## config.mk

```make
export PLATFORM = ihp-sg13g2
export DESIGN_NAME = mem_port_arbiter
export DESIGN_NICKNAME = d
export VERILOG_FILES = /design/src/rtl/mem_port_arbiter.sv
export SDC_FILE = /design/constraint.sdc
export NUM_CORES = 1
export LEC_CHECK = 0
export CAP_MARGIN = 20
export CELL_PAD_IN_SITES_DETAIL_PLACEMENT = 0
export CELL_PAD_IN_SITES_GLOBAL_PLACEMENT = 1
export CORE_MARGIN = 20
export CORE_UTILIZATION = 39
export CTS_BUF_LIST = sg13g2_buf_16
export DETAILED_ROUTE_END_ITERATION = 10
export DONT_BUFFER_PORTS = 1
export GPL_ROUTABILITY_DRIVEN = 0
export HOLD_SLACK_MARGIN = 0.03
export PLACE_DENSITY = 0.93
export SYNTH_ARGS = -nofsm -noshare
export SYNTH_HDL_FRONTEND = slang
export SYNTH_SLANG_ARGS = --single-unit
```

## constraint.sdc

```tcl
create_clock -name clk -period 1.3 [get_ports clk]
set_input_delay 0.195 -clock clk [delete_from_list [all_inputs] [get_ports clk]]
set_output_delay 0.195 -clock clk [all_outputs]
set_load 0.02 [all_outputs]
```

## src/rtl/mem_port_arbiter.sv

```systemverilog
// Arbiter sharing one synchronous memory port between the CPU path (m0) and
// the loader/debug path (m1): fixed priority to m0 with bounded starvation of m1.
module mem_port_arbiter #(
  parameter int unsigned ADDR_WIDTH   = 32,
  parameter int unsigned DATA_WIDTH   = 32,
  parameter int unsigned STARVE_LIMIT = 4
) (
  input  logic                  clk,
  input  logic                  reset_n,

  input  logic                  m0_req,
  input  logic                  m0_we,
  input  logic [ADDR_WIDTH-1:0] m0_addr,
  input  logic [DATA_WIDTH-1:0] m0_wdata,
  input  logic [3:0]            m0_wstrb,
  output logic                  m0_gnt,
  output logic                  m0_rvalid,
  output logic [DATA_WIDTH-1:0] m0_rdata,

  input  logic                  m1_req,
  input  logic                  m1_we,
  input  logic [ADDR_WIDTH-1:0] m1_addr,
  input  logic [DATA_WIDTH-1:0] m1_wdata,
  input  logic [3:0]            m1_wstrb,
  output logic                  m1_gnt,
  output logic                  m1_rvalid,
  output logic [DATA_WIDTH-1:0] m1_rdata,

  output logic                  mem_en,
  output logic [3:0]            mem_we,
  output logic [ADDR_WIDTH-3:0] mem_addr,
  output logic [DATA_WIDTH-1:0] mem_wdata,
  input  logic [DATA_WIDTH-1:0] mem_rdata
);

  localparam int unsigned CNT_W = 4;
  localparam logic [CNT_W-1:0] LIMIT = CNT_W'(STARVE_LIMIT);

  typedef enum logic {
    IDLE  = 1'b0,
    RDATA = 1'b1
  } state_e;

  state_e             state_q, state_d;
  logic               owner_q, owner_d;
  logic [CNT_W-1:0]   starve_q, starve_d;
  logic               m0_win, m1_win;

  // Byte offset within a word never reaches the memory.
  logic unused_addr_lsbs;
  assign unused_addr_lsbs = ^{m0_addr[1:0], m1_addr[1:0]};

  always_ff @(posedge clk or negedge reset_n) begin
    if (!reset_n) begin
      state_q  <= IDLE;
      owner_q  <= 1'b0;
      starve_q <= '0;
    end else begin
      state_q  <= state_d;
      owner_q  <= owner_d;
      starve_q <= starve_d;
    end
  end

  // Winner selection, grant/memory drive and read-data return.
  always_comb begin
    state_d   = state_q;
    owner_d   = owner_q;
    starve_d  = starve_q;
    m0_gnt    = 1'b0;
    m0_rvalid = 1'b0;
    m0_rdata  = '0;
    m1_gnt    = 1'b0;
    m1_rvalid = 1'b0;
    m1_rdata  = '0;
    mem_en    = 1'b0;
    mem_we    = '0;
    mem_addr  = '0;
    mem_wdata = '0;

    m1_win = m1_req && (!m0_req || (starve_q == LIMIT));
    m0_win = m0_req && !m1_win;

    // Outputs are held at zero for as long as reset is asserted.
    if (!reset_n) begin
      state_d = IDLE;
    end else if (state_q == RDATA) begin
      if (owner_q) begin
        m1_rvalid = 1'b1;
        m1_rdata  = mem_rdata;
      end else begin
        m0_rvalid = 1'b1;
        m0_rdata  = mem_rdata;
      end
      state_d = IDLE;
    end else begin
      if (m1_win) begin
        m1_gnt    = 1'b1;
        mem_en    = 1'b1;
        mem_we    = m1_we ? m1_wstrb : 4'b0000;
        mem_addr  = m1_addr[ADDR_WIDTH-1:2];
        mem_wdata = m1_wdata;
        if (!m1_we) begin
          state_d = RDATA;
          owner_d = 1'b1;
        end
      end else if (m0_win) begin
        m0_gnt    = 1'b1;
        mem_en    = 1'b1;
        mem_we    = m0_we ? m0_wstrb : 4'b0000;
        mem_addr  = m0_addr[ADDR_WIDTH-1:2];
        mem_wdata = m0_wdata;
        if (!m0_we) begin
          state_d = RDATA;
          owner_d = 1'b0;
        end
      end

      if (m0_win && m1_req) begin
        starve_d = (starve_q == LIMIT) ? starve_q : CNT_W'(starve_q + 4'd1);
      end else begin
        starve_d = '0;
      end
    end
  end

endmodule

```

# After elaboration in Yosys (flattened, before gate mapping)
# Index checks and enable logic that the tools add are counted.
[totals]
regBits = 6
inputBits = 174
output_inout_bits = 135
elab_cells = 66
[classes]
eq_ne = 4
n_bitwise = 1
mux = 48
n_reduce_logical = 9
addsub = 1
[ops]
columns = ["op", "count"]
rows = [
  ["32-bit 2-to-1 mux", 10],
  ["30-bit 2-to-1 mux", 4],
  ["4-bit 2-to-1 mux", 8],
  ["1-bit 2-to-1 mux", 26],
  ["5-bit AND reduction", 1],
  ["4-bit by 1-bit adder with 4-bit output (second input constant)", 1],
  ["4-bit by 3-bit equality test with 1-bit output (second input constant)", 1],
  ["2-bit inequality test (second input constant)", 2],
  ["1-bit logical AND", 3],
  ["3-bit AND reduction", 1],
  ["1-bit zero test", 2],
  ["2-bit by 1-bit inequality test with 1-bit output (second input constant)", 1],
  ["2-bit nonzero test", 1],
  ["1-bit logical OR", 1],
  ["1-bit inverter", 1],
]

# Longest topological paths before layout
# Gate-level depths: netlist of the first run.
[logic_depth]
word_depth = 9
mapped_depth = 7
ltp_nobuf = 4

# Worst setup path before layout of the first run
# Ideal clock, no wire load.
[synth_timing]
kind = "reg-to-output"
start = "register starve_q[0]"
end = "output mem_addr[0]"
path_slack_ns = 0.154
required_ns = 1.105
path_stages_with_launch = 7
n_path_buf = 2
arrival_ns = 0.951
cell_sequence = "dfrbpq_1 > or2_1 > o21ai_1 > nand3_1 > buf_4 > buf_8 > o21ai_1"
[synth_between]
elab_chain_len = 9
[synth_lines]
columns = ["element", "line", "source"]
rows = [
  ["start: declaration", "46", "logic [CNT_W-1:0] starve_q, starve_d;"],
  ["start signal: assignment", "61", "starve_q <= starve_d;"],
  ["4-bit by 3-bit equality test with 1-bit output *", "81", "m1_win = m1_req && (!m0_req || (starve_q == LIMIT));"],
  ["1-bit logical OR *", "81", ""],
  ["1-bit logical AND *", "81", ""],
  ["1-bit zero test", "82", "m0_win = m0_req && !m1_win;"],
  ["1-bit logical AND", "82", ""],
  ["30-bit 2-to-1 mux", "107", "end else if (m0_win) begin"],
  ["30-bit 2-to-1 mux *", "97", "if (m1_win) begin"],
  ["30-bit 2-to-1 mux *", "87", "end else if (state_q == RDATA) begin"],
  ["30-bit 2-to-1 mux *", "85", "if (!reset_n) begin"],
  ["end: declaration", "31", "output logic [ADDR_WIDTH-3:0] mem_addr,"],
]
# Mark *: on every way between the ends. The rest lies on a longest branch, timed or not.

# Final worst setup path of the first run
[layout_timing]
start = "register starve_q[3]"
end = "output mem_wdata[30]"
[layout_between]
elab_chain_len = 9
[layout_lines]
columns = ["element", "line", "source"]
rows = [
  ["4-bit by 3-bit equality test with 1-bit output *", "81", ""],
  ["1-bit logical OR *", "81", ""],
  ["1-bit logical AND *", "81", ""],
  ["1-bit zero test", "82", ""],
  ["1-bit logical AND", "82", ""],
  ["32-bit 2-to-1 mux", "107", ""],
  ["32-bit 2-to-1 mux *", "97", ""],
  ["32-bit 2-to-1 mux *", "87", ""],
  ["32-bit 2-to-1 mux *", "85", ""],
  ["end: declaration", "32", "output logic [DATA_WIDTH-1:0] mem_wdata,"],
]
# Marked as above.

==> results.rst, run 1 <==
.. list-table::
   :header-rows: 1

   * - Metric
     - Value
   * - Worst ir drop on vdd
     - 1.91 mV
   * - Headroom to the max-slew limit
     - 0.869
   * - Post-placement cell area
     - 3840 um2
   * - Clock sink count
     - 6
   * - Max Buffers Root-to-Sink
     - 2
   * - Post-route Metal2 wirelength
     - 7.28 mm
   * - Count of buffers from port buffering
     - 0
   * - Worst Tran Pin Value
     - 0.329 ns
   * - Placed wire-length estimate
     - 13.4 mm
   * - Number of cell instances on the worst register-to-register path
     - 13
   * - Wire length of the first global-routing pass
     - 21.3 mm
   * - Vias/cell
     - 6.12
   * - Unrepaired setup endpoints after global routing
     - true
   * - Number of instances in the synthesized netlist
     - 344
   * - Crit. Startpoint
     - starve_q[3]
   * - Total CTS buffers
     - 3
   * - Flip-flop and latch count after synthesis
     - 6
   * - Beginning of the worst register-to-register path
     - starve_q[0]
   * - Max-fanout violation count
     - 0
   * - Net count of the mapped netlist
     - 518
   * - Drt first pass iters
     - 6
   * - TritonCTS clock tree
     - built
   * - Via Count
     - 2723
   * - P_leak
     - 240 nW
   * - ANT nets after route
     - 0
   * - Antenna violations before repair
     - 0
   * - Inserted tap cell count
     - 0
   * - Routed wire length per instance
     - 34.7 um
   * - Clock edge transition at the registers on the reported setup and hold paths
     - 0.02 ns
   * - Most numerous cell types in the synthesized netlist
     - 72 x o21ai_1, 69 x nand3_1, 67 x inv_1, 66 x and2_1, 14 x buf_1
   * - Count of distinct cell types in the synthesized netlist
     - 24
   * - Die W
     - 131 um
   * - Vias in the first global route
     - 2489
   * - Final period utilization
     - 1.14
   * - Setup WS post-layout
     - -0.186 ns
   * - Required time reported for the critical path endpoint
     - 1.11 ns
   * - Path class of the lowest-slack min-delay path
     - in -> async
   * - Number of warnings printed during yosys synthesis
     - 1
   * - CTS H-Tree Depth
     - 1
   * - Combined area of all synthesized cells
     - 3230 um2
   * - Fin area
     - 4760 um2
   * - Slew Limit Fails
     - 0
   * - Ys flop type
     - dfrbpq_1
   * - Setup crit start kind
     - flip-flop
   * - I/O pin count
     - 309
   * - Latest clock arrival within the worst-skew pair
     - 0.12 ns
   * - Net count, final
     - 621
   * - Sum of negative setup slack
     - -8.61 ns
   * - Antenna Diode Count
     - 0
   * - Synth top area share
     - 0.202
   * - GR Overflow Total
     - 0
   * - Violations in the final reports
     - negative setup slack
   * - Result of the run
     - finished, violations left
   * - Sequential share of the synthesized area
     - 0.0911
   * - Fillers
     - 432
   * - Number of failing setup endpoints in the final timing report
     - 66
   * - Metal4 routed WL
     - 744 um
   * - Maximum fanout along the worst path
     - 4
   * - Routed wire length on Metal3
     - 7.41 mm
   * - Buffer type at the clock tree root
     - buf_16
   * - Post-synthesis cell type with the largest combined area
     - o21ai_1
   * - Count of standard-cell rows
     - 23
   * - Total power divided by cell area
     - 247 nW/um2
   * - Core area
     - 7890 um2
   * - GRT Overall Usage
     - 0.114
   * - Power consumption
     - 1.18 mW
   * - Die area
     - 17100 um2
   * - Effective utilization at floorplan
     - 0.409
   * - Pin count of the biggest net entering global routing
     - 11
   * - Dominant cells by area after synthesis
     - o21ai_1 20%, nand3_1 19%, and2_1 19%
   * - Fraction of final layout cells sized beyond drive strength 1
     - 0.243
   * - Routed Wire Length
     - 15.4 mm
   * - Max Clock Freq
     - 673 MHz
   * - CP Capture Type
     - primary output
   * - Flop2flop setup slack
     - 0.01 ns
   * - Worst Path Arrival
     - 1.29 ns
   * - Minimum setup slack after placement
     - -0.0475 ns
   * - Avg Cell Area, Syn
     - 9.38 um2
   * - Final critical-path required period
     - 1.49 ns
   * - Crit path kind
     - reg -> out
   * - Number of hold violations in the final report
     - 0
   * - Number of buffers added to fix hold violations after cts
     - 0
   * - Area growth from synthesis to final layout
     - 47.4%
   * - MaxCap Viol Count
     - 0
   * - Destination of the worst register-to-register timing path
     - starve_q[2]
   * - Post-route clock skew
     - 0.000628 ns
   * - DRC violations left
     - 0
   * - Violation count after the first detailed-route iteration
     - 194
   * - Die H
     - 131 um
   * - Dominant cell by count in the synthesized netlist
     - o21ai_1
cell usage in the layout (no fill, tap or decap), drive strengths merged, types with 2 or more instances in the layout:
cell type,count
a21oi,4
and2,66
buf,132
dfrbpq,6
inv,67
nand2,7
nand2b,4
nand3,69
nand4,4
nor2,4
nor3,2
o21ai,72
or2,2
report_power, final:
| part | total (mW) | internal (mW) | switching [mW] |
|---|---|---|---|
| sequential | 0.268 | 0.263 | 0.00452 |
| combinational | 0.498 | 0.217 | 0.282 |
| clock | 0.410 | 0.335 | 0.0748 |
| total | 1.18 | 0.815 | 0.361 |
cells by family after synthesis:
| family | share of synthesized area |
|---|---|
| DFF | 0.0911 |
| buffers and inverters | 0.229 |
| and+or+nand+nor | 0.457 |
| AOI/OAI and AO/OA | 0.222 |
how the worst max path moves through the flow:
stage                          endpoint  slack (ns)  depth (start not counted)
after floorplan             mem_addr[0]        0.15                          6
after global placement     mem_addr[18]       -0.04                          7
after detailed placement   mem_addr[13]       -0.05                          8
after CTS                  mem_addr[21]       -0.08                          8
after global routing       mem_addr[20]       -0.27                          8
final                     mem_wdata[30]       -0.19                          7
sequential cells by signal, summed over array words and instances (netlist names):
name      count
owner_q       1
starve_q      4
state_q       1
per-stage QoR:
step                 util  instances  hold WS (ns)
floorplan               -        344         0.276
global placement    0.486        415         0.294
detailed placement  0.486        415         0.297
CTS                 0.582        443         0.171
global route        0.603        445         0.172
finish              0.603        445         0.174
per-layer routing:
layer | share of wire | track usage | vias up
Metal1 | - | - | 1313
Metal2 | 0.47 | 0.285 | 1262
Metal3 | 0.48 | 0.184 | 146
Metal4 | 0.048 | 0.00109 | 2
Metal5 | 0.00039 | 0 | -
area by class of cell:
cell class                 instances  area [um2]  area share
sequential                         6         294      0.0618
timing repair buffer             129        1750       0.368
inverter                          67         367      0.0771
clock buffer                       3         136      0.0286
multi-input combinational        240        2210       0.465
worst max-delay path: stages, from the launching register on:
cell,delay (ns)
dfrbpq_1,0.17
nand2b_2,0.12
o21ai_1,0.15
nand3_1,0.19
buf_1,0.12
buf_8,0.09
buf_4,0.08
o21ai_1,0.25
repair_timing:
item                       CTS  global route
pin swaps                   32            25
setup buffers               25            12
setup endpoints to repair   67            76
resized for setup           55            25
(Power assumes the default switching activity.)
==> inputs of run 2 (changes only) <==
==> config.mk (replaced) <==
export PLATFORM = ihp-sg13g2
export DESIGN_NAME = mem_port_arbiter
export DESIGN_NICKNAME = d
export VERILOG_FILES = /design/src/rtl/mem_port_arbiter.sv
export SDC_FILE = /design/constraint.sdc
export NUM_CORES = 1
export LEC_CHECK = 0
export CAP_MARGIN = 20
export CORE_MARGIN = 20
export CORE_UTILIZATION = 54
export CTS_BUF_LIST = sg13g2_buf_16
export DETAILED_ROUTE_END_ITERATION = 10
export DONT_BUFFER_PORTS = 1
export GPL_ROUTABILITY_DRIVEN = 0
export HOLD_SLACK_MARGIN = 0.03
export PLACE_DENSITY = 0.79
export SYNTH_ARGS = -nofsm -noshare
export SYNTH_HDL_FRONTEND = slang
export SYNTH_SLANG_ARGS = --single-unit
==> results.rst, run 2 (synthesis results as in run 1) <==
.. list-table::
   :header-rows: 1

   * - Metric
     - Value
   * - Result of the run
     - finished, violations left
   * - Violations in the final reports
     - negative setup slack
   * - Antenna violations before repair
     - 0 (unchanged)
   * - Crit path kind
     - reg -> out
   * - Area growth from synthesis to final layout
     - 45.2%
   * - Routed Wire Length
     - 17.1 mm (+11%)
   * - I/O pin count
     - 309 (unchanged)
   * - Antenna Diode Count
     - 0 (unchanged)
   * - Fraction of final layout cells sized beyond drive strength 1
     - 0.279 (+0.0365)
   * - Worst Path Arrival
     - 1.21 ns (-0.08 ns)
   * - Count of buffers from port buffering
     - 0 (unchanged)
   * - Routed wire length per instance
     - 39.1 um (+13%)
   * - MaxCap Viol Count
     - 0 (unchanged)
   * - Slew Limit Fails
     - 0 (unchanged)
   * - Die H
     - 117 um (-10%)
   * - Clock edge transition at the registers on the reported setup and hold paths
     - 0.02 ns (about the same)
   * - Latest clock arrival within the worst-skew pair
     - 0.12 ns (about the same)
   * - Core area
     - 5520 um2 (-30%)
   * - P_leak
     - 107 nW (-55%)
   * - ANT nets after route
     - 0 (unchanged)
   * - Pin count of the biggest net entering global routing
     - 11 (unchanged)
   * - Destination of the worst register-to-register timing path
     - state_q
   * - Maximum fanout along the worst path
     - 7 (+3)
   * - Max FFs per register
     - 4 (unchanged)
   * - Headroom to the max-slew limit
     - 0.870 (+0.00165)
   * - Sum of negative setup slack
     - -2.91 ns (+5.70 ns)
   * - Total power divided by cell area
     - 247 nW/um2 (-0.13%)
   * - GR Overflow Total
     - 0 (unchanged)
   * - Max Clock Freq
     - 713 MHz (+6.0%)
   * - Path class of the lowest-slack min-delay path
     - in -> async
   * - Final period utilization
     - 1.08 (-0.0643)
   * - Biggest registers after layout
     - starve_q: 4 flops, owner_q: 1 flops, state_q: 1 flops
   * - Required time reported for the critical path endpoint
     - 1.11 ns (about the same)
   * - Worst ir drop on vdd
     - 6.58 mV (+240%)
   * - CTS H-Tree Depth
     - 1 (unchanged)
   * - Total CTS buffers
     - 3 (unchanged)
   * - Number of hold violations in the final report
     - 0 (unchanged)
   * - Power consumption
     - 1.16 mW (-1.6%)
   * - Wire length of the first global-routing pass
     - 22.2 mm (+3.9%)
   * - Critical Path, Cell by Cell
     - nand2b_2 -> o21ai_1 -> nand3_1 -> buf_4 -> buf_8 -> buf_8 -> o21ai_1 -> buf_2
   * - Clock sink count
     - 6 (unchanged)
   * - Unrepaired setup endpoints after global routing
     - true
   * - Die W
     - 117 um (-10%)
   * - Most common cell after layout, fill and taps aside
     - o21ai_1
   * - Delay contributed by the slowest stage of the critical path
     - 0.19 ns (-0.06 ns)
   * - Placed wire-length estimate
     - 14.4 mm (+7.6%)
   * - Register bank with the most flops
     - starve_q
   * - Setup crit start kind
     - flip-flop
   * - Max-fanout violation count
     - 0 (unchanged)
   * - Drt first pass iters
     - 4 (-2)
   * - Count of standard-cell rows
     - 19 (-17%)
   * - Post-route clock skew
     - 0.0000918 ns (-0.000536 ns)
   * - TritonCTS clock tree
     - built
   * - Cell at the slowest stage of the critical path
     - dfrbpq_2
   * - Fillers
     - 199 (-54%)
   * - Number of failing setup endpoints in the final timing report
     - 61 (-7.6%)
   * - DRC violations left
     - 0 (unchanged)
   * - Final critical-path required period
     - 1.40 ns (-0.0836 ns)
   * - Die area
     - 13800 um2 (-20%)
   * - Number of cell instances on the worst register-to-register path
     - 6 (-7)
   * - Buffer type at the clock tree root
     - buf_16
   * - Via Count
     - 2900 (+6.5%)
   * - Effective utilization at floorplan
     - 0.585 (+0.176)
   * - Vias/cell
     - 6.64 (+8.4%)
   * - Beginning of the worst register-to-register path
     - starve_q[3]
   * - Vias in the first global route
     - 2492 (+0.12%)
   * - Setup WS post-layout
     - -0.103 ns (+0.0836 ns)
   * - Worst Tran Pin Value
     - 0.325 ns (-0.00415 ns)
   * - Violation count after the first detailed-route iteration
     - 171 (-12%)
   * - CP Capture Type
     - primary output
   * - GRT Overall Usage
     - 0.151 (+0.0368)
   * - Number of buffers added to fix hold violations after cts
     - 0 (unchanged)
   * - Highest-count cells in the layout ignoring fill and taps
     - 72 x o21ai_1, 69 x nand3_1, 67 x inv_1
   * - Inserted tap cell count
     - 0 (unchanged)
   * - Net count, final
     - 613 (-1.3%)
   * - Max Buffers Root-to-Sink
     - 2 (unchanged)
   * - Utilization after layout
     - 0.849 (+0.246)
   * - Flop2flop setup slack
     - 0.24 ns (+0.23 ns)
-- run 2: timing repair --
item                       CTS  global route
pin swaps                   33            39
setup buffers               13             7
hold endpoints to repair     0             0
gates cloned                 0             0
setup endpoints to repair   95            88
resized for setup           81            25
-- run 2: per-layer routing --
metal / up-vias / GRT usage / wire length (um) / part of all wire
Metal1: 1302 / - / - / -
Metal2: 1380 / 0.371 / 7800 / 0.46
Metal3: 216 / 0.240 / 7930 / 0.46
Metal4: 2 / 0.0110 / 1360 / 0.079
Metal5: - / 0 / 2 / 0.00012
-- run 2: critical path: cells and delay by family (launching register included) --
family	cells	cell delay, ns
simple gates	2	0.26
compound gates	2	0.22
buf+inv	4	0.44
flops	1	0.19
-- run 2: area by class of cell --
type                    count  area (um2)  share of cell area
repair buffers            121        1660               0.354
clock buffers               3         136              0.0290
inverters                  67         365              0.0778
multi-input cells         240        2230               0.476
flip-flops and latches      6         298              0.0635
-- run 2: power by group --
group	internal, mW	total (mW)	switching [mW]
clock	0.335	0.410	0.0749
sequential	0.264	0.268	0.00357
combinational	0.197	0.479	0.282
-- run 2: worst max path at each step --
stage	from	end	slack (ns)	cells after the start
4_1_cts	starve_q[0]	mem_wdata[22]	-0.06	7
2_1_floorplan	starve_q[0]	mem_addr[0]	0.15	6
3_5_place_dp	reset_n	m0_rdata[31]	-0.18	8
3_3_place_gp	reset_n	m0_rdata[0]	-0.11	8
5_1_grt	starve_q[3]	mem_addr[17]	-0.18	8
6_report	starve_q[3]	mem_addr[2]	-0.10	8
-- run 2: per-stage QoR --
step | worst slack, ns | hold slack [ns] | cells | area, um2
floorplan | 0.154 | 0.276 | 344 | 3230
global placement | -0.115 | 0.291 | 417 | 3780
detailed placement | -0.176 | 0.295 | 418 | 3780
CTS | -0.0555 | 0.170 | 433 | 4430
global route | -0.182 | 0.168 | 437 | 4680
finish | -0.103 | 0.174 | 437 | 4680
==> inputs of run 3 (changes only) <==
==> config.mk (replaced) <==
export PLATFORM = ihp-sg13g2
export DESIGN_NAME = mem_port_arbiter
export DESIGN_NICKNAME = d
export VERILOG_FILES = /design/src/rtl/mem_port_arbiter.sv
export SDC_FILE = /design/constraint.sdc
export NUM_CORES = 1
export LEC_CHECK = 0
export BUFFER_PORTS_ARGS = -buffer_cell sg13g2_buf_2
export CAP_MARGIN = 20
export CORE_MARGIN = 20
export CORE_UTILIZATION = 33
export CTS_BUF_LIST = sg13g2_buf_16
export DETAILED_ROUTE_END_ITERATION = 10
export GPL_ROUTABILITY_DRIVEN = 0
export HOLD_SLACK_MARGIN = 0.03
export PLACE_DENSITY = 0.93
export SYNTH_ARGS = -nofsm -noshare
export SYNTH_HDL_FRONTEND = slang
export SYNTH_SLANG_ARGS = --single-unit
==> results.rst, run 3 (synthesis results as in run 1) <==
.. list-table::
   :header-rows: 1

   * - Metric
     - Value
   * - TritonCTS clock tree
     - built
   * - Beginning of the worst register-to-register path
     - starve_q[0]
   * - Number of hold violations in the final report
     - 0 (unchanged)
   * - Worst Tran Pin Value
     - 0.194 ns (-0.131 ns)
   * - Clock edge transition at the registers on the reported setup and hold paths
     - 0.02 ns (about the same)
   * - Die area
     - 19300 um2 (+40%)
   * - Antenna violations before repair
     - 0 (unchanged)
   * - Critical Path, Cell by Cell
     - or2_1 -> o21ai_1 -> nand3_1 -> buf_8 -> buf_4 -> buf_2 -> o21ai_1 -> buf_2
   * - Pin count of the biggest net entering global routing
     - 9 (-2)
   * - Delay contributed by the slowest stage of the critical path
     - 0.18 ns (about the same)
   * - Count of standard-cell rows
     - 25 (+6)
   * - Routed wire length per instance
     - 28.2 um (-28%)
   * - Latest clock arrival within the worst-skew pair
     - 0.12 ns (about the same)
   * - ANT nets after route
     - 0 (unchanged)
   * - Inserted tap cell count
     - 0 (unchanged)
   * - Fraction of final layout cells sized beyond drive strength 1
     - 0.504 (+0.225)
   * - Register bank with the most flops
     - starve_q
   * - Max FFs per register
     - 4 (unchanged)
   * - Worst hold path stage count
     - 2
   * - Total power divided by cell area
     - 204 nW/um2 (-17%)
   * - CTS H-Tree Depth
     - 1 (unchanged)
   * - Via Count
     - 3616 (+25%)
   * - Post-route clock skew
     - 0.000248 ns (+0.000156 ns)
   * - Wire length of the first global-routing pass
     - 26.8 mm (+21%)
   * - Worst-case hold path end point
     - state_q
   * - Final critical-path required period
     - 1.40 ns (-0.00343 ns)
   * - I/O pin count
     - 309 (unchanged)
   * - Critical hold path startpoint
     - m0_we
   * - Highest-count cells in the layout ignoring fill and taps
     - 312 x buf_2, 72 x o21ai_1, 69 x nand3_1
   * - Number of failing setup endpoints in the final timing report
     - 63 (+3.3%)
   * - GR Overflow Total
     - 0 (unchanged)
   * - Multi-input combinational cell area
     - 2200 um2 (-1.1%)
   * - Most common cell after layout, fill and taps aside
     - buf_2
   * - Die H
     - 139 um (+18%)
   * - Max Buffers Root-to-Sink
     - 2 (unchanged)
   * - Violation count after the first detailed-route iteration
     - 282 (+65%)
   * - Violations in the final reports
     - negative setup slack
   * - GRT Overall Usage
     - 0.127 (-0.0239)
   * - Biggest registers after layout
     - starve_q: 4 flops, owner_q: 1 flops, state_q: 1 flops
   * - Count of buffers from port buffering
     - 304 (+304)
   * - MaxCap Viol Count
     - 0 (unchanged)
   * - Worst Path Arrival
     - 1.20 ns (about the same)
   * - Number of cell instances on the worst register-to-register path
     - 5 (-1)
   * - Result of the run
     - finished, violations left
   * - Core area
     - 9300 um2 (+69%)
   * - Path class of the lowest-slack min-delay path
     - in -> reg
   * - Unrepaired setup endpoints after global routing
     - true
   * - Required time reported for the critical path endpoint
     - 1.11 ns (about the same)
   * - CP Capture Type
     - primary output
   * - Die W
     - 139 um (+18%)
   * - Total CTS buffers
     - 3 (unchanged)
   * - Routed Wire Length
     - 19.4 mm (+13%)
   * - Fin area
     - 6750 um2 (+44%)
   * - Vias in the first global route
     - 3348 (+34%)
   * - Vias/cell
     - 5.27 (-21%)
   * - Max Clock Freq
     - 715 MHz (+0.25%)
   * - Flop2flop setup slack
     - 0.30 ns (+0.06 ns)
   * - Clock sink count
     - 6 (unchanged)
   * - Minimum setup slack after placement
     - -0.0533 ns (+0.123 ns)
   * - Register cell area after layout
     - 294 um2 (-1.2%)
   * - Post-placement cell area
     - 6180 um2 (+63%)
   * - Drt first pass iters
     - 5 (+1)
   * - Utilization after layout
     - 0.726 (-0.123)
   * - Maximum fanout along the worst path
     - 7 (unchanged)
   * - Power consumption
     - 1.38 mW (+19%)
   * - Headroom to the max-slew limit
     - 0.923 (+0.0522)
   * - Slew Limit Fails
     - 0 (unchanged)
   * - Cell at the slowest stage of the critical path
     - dfrbpq_1
   * - Buffer type at the clock tree root
     - buf_16
   * - Antenna Diode Count
     - 0 (unchanged)
   * - DRC violations left
     - 0 (unchanged)
   * - Destination of the worst register-to-register timing path
     - state_q
   * - Setup crit start kind
     - flip-flop
   * - Net count, final
     - 862 (+41%)
   * - Fillers
     - 457 (+130%)
   * - Crit path kind
     - reg -> out
   * - Placed wire-length estimate
     - 16.7 mm (+16%)
   * - Area growth from synthesis to final layout
     - 109%
   * - Worst ir drop on vdd
     - 2.46 mV (-63%)
   * - P_leak
     - 232 nW (+120%)
   * - Final period utilization
     - 1.08 (-0.00264)
   * - Setup WS post-layout
     - -0.0991 ns (+0.00343 ns)
   * - Effective utilization at floorplan
     - 0.347 (-0.238)
   * - Max-fanout violation count
     - 0 (unchanged)
==> run 3: changes by cell type in the layout (fill, tap and decap cells not counted), sizes merged <==
| cell | delta |
|---|---|
| buf | +249 |
==> run 3: how the worst max path moves through the flow <==
stage                            from             to  depth (start not counted)
after floorplan           starve_q[0]    mem_addr[0]                          6
final                     starve_q[0]   mem_addr[27]                          8
after detailed placement      reset_n   mem_addr[19]                          8
after global routing      starve_q[0]  mem_wdata[28]                          8
after global placement        reset_n   mem_addr[18]                          8
after CTS                 starve_q[1]    mem_addr[3]                          8
==> run 3: where the power goes <==
part	total, mW	switching (mW)	internal, mW
Clock	0.411	0.0760	0.335
Sequential	0.268	0.00441	0.263
Combinational	0.698	0.349	0.348
==> run 3: final cells by class <==
| type | count | share of cell area |
|---|---|---|
| clock buffer | 3 | 0.0202 |
| inverter | 67 | 0.0540 |
| multi-input combinational | 240 | 0.327 |
| sequential | 6 | 0.0435 |
| timing repair buffer | 370 | 0.556 |
==> run 3: worst max-delay path: cells and delay by family, from the launching register on <==
kind / cells / cell delay (ns)
and+or+nand+nor: 2 / 0.28
buffers and inverters: 4 / 0.42
DFF: 1 / 0.18
AOI/OAI and AO/OA: 2 / 0.22
==> run 3: per-layer routing <==
layer	routed length [um]	vias to the layer above	global-route usage	part of all wire
Metal5	3	-	0	0.00015
Metal1	-	1797	-	-
Metal2	9200	1643	0.312	0.48
Metal4	998	2	0.00241	0.052
Metal3	9160	174	0.208	0.47
==> run 3: what timing repair did <==
action | 4_1_cts | 5_1_grt
pin swaps | 12 | 20
gates cloned | 0 | 0
hold buffers | 0 | 0
resized for setup | 29 | 11
setup buffers | 7 | 6
endpoints found under the setup margin | 62 | 68
==> run 3: through the flow <==
step / std cells / hold slack (ns) / TNS, ns
global route: 686 / 0.313 / -9.15
CTS: 681 / 0.300 / -1.81
detailed placement: 672 / 0.315 / -0.431
global placement: 672 / 0.306 / -0.0639
finish: 686 / 0.307 / -3.97
floorplan: 344 / 0.276 / 0
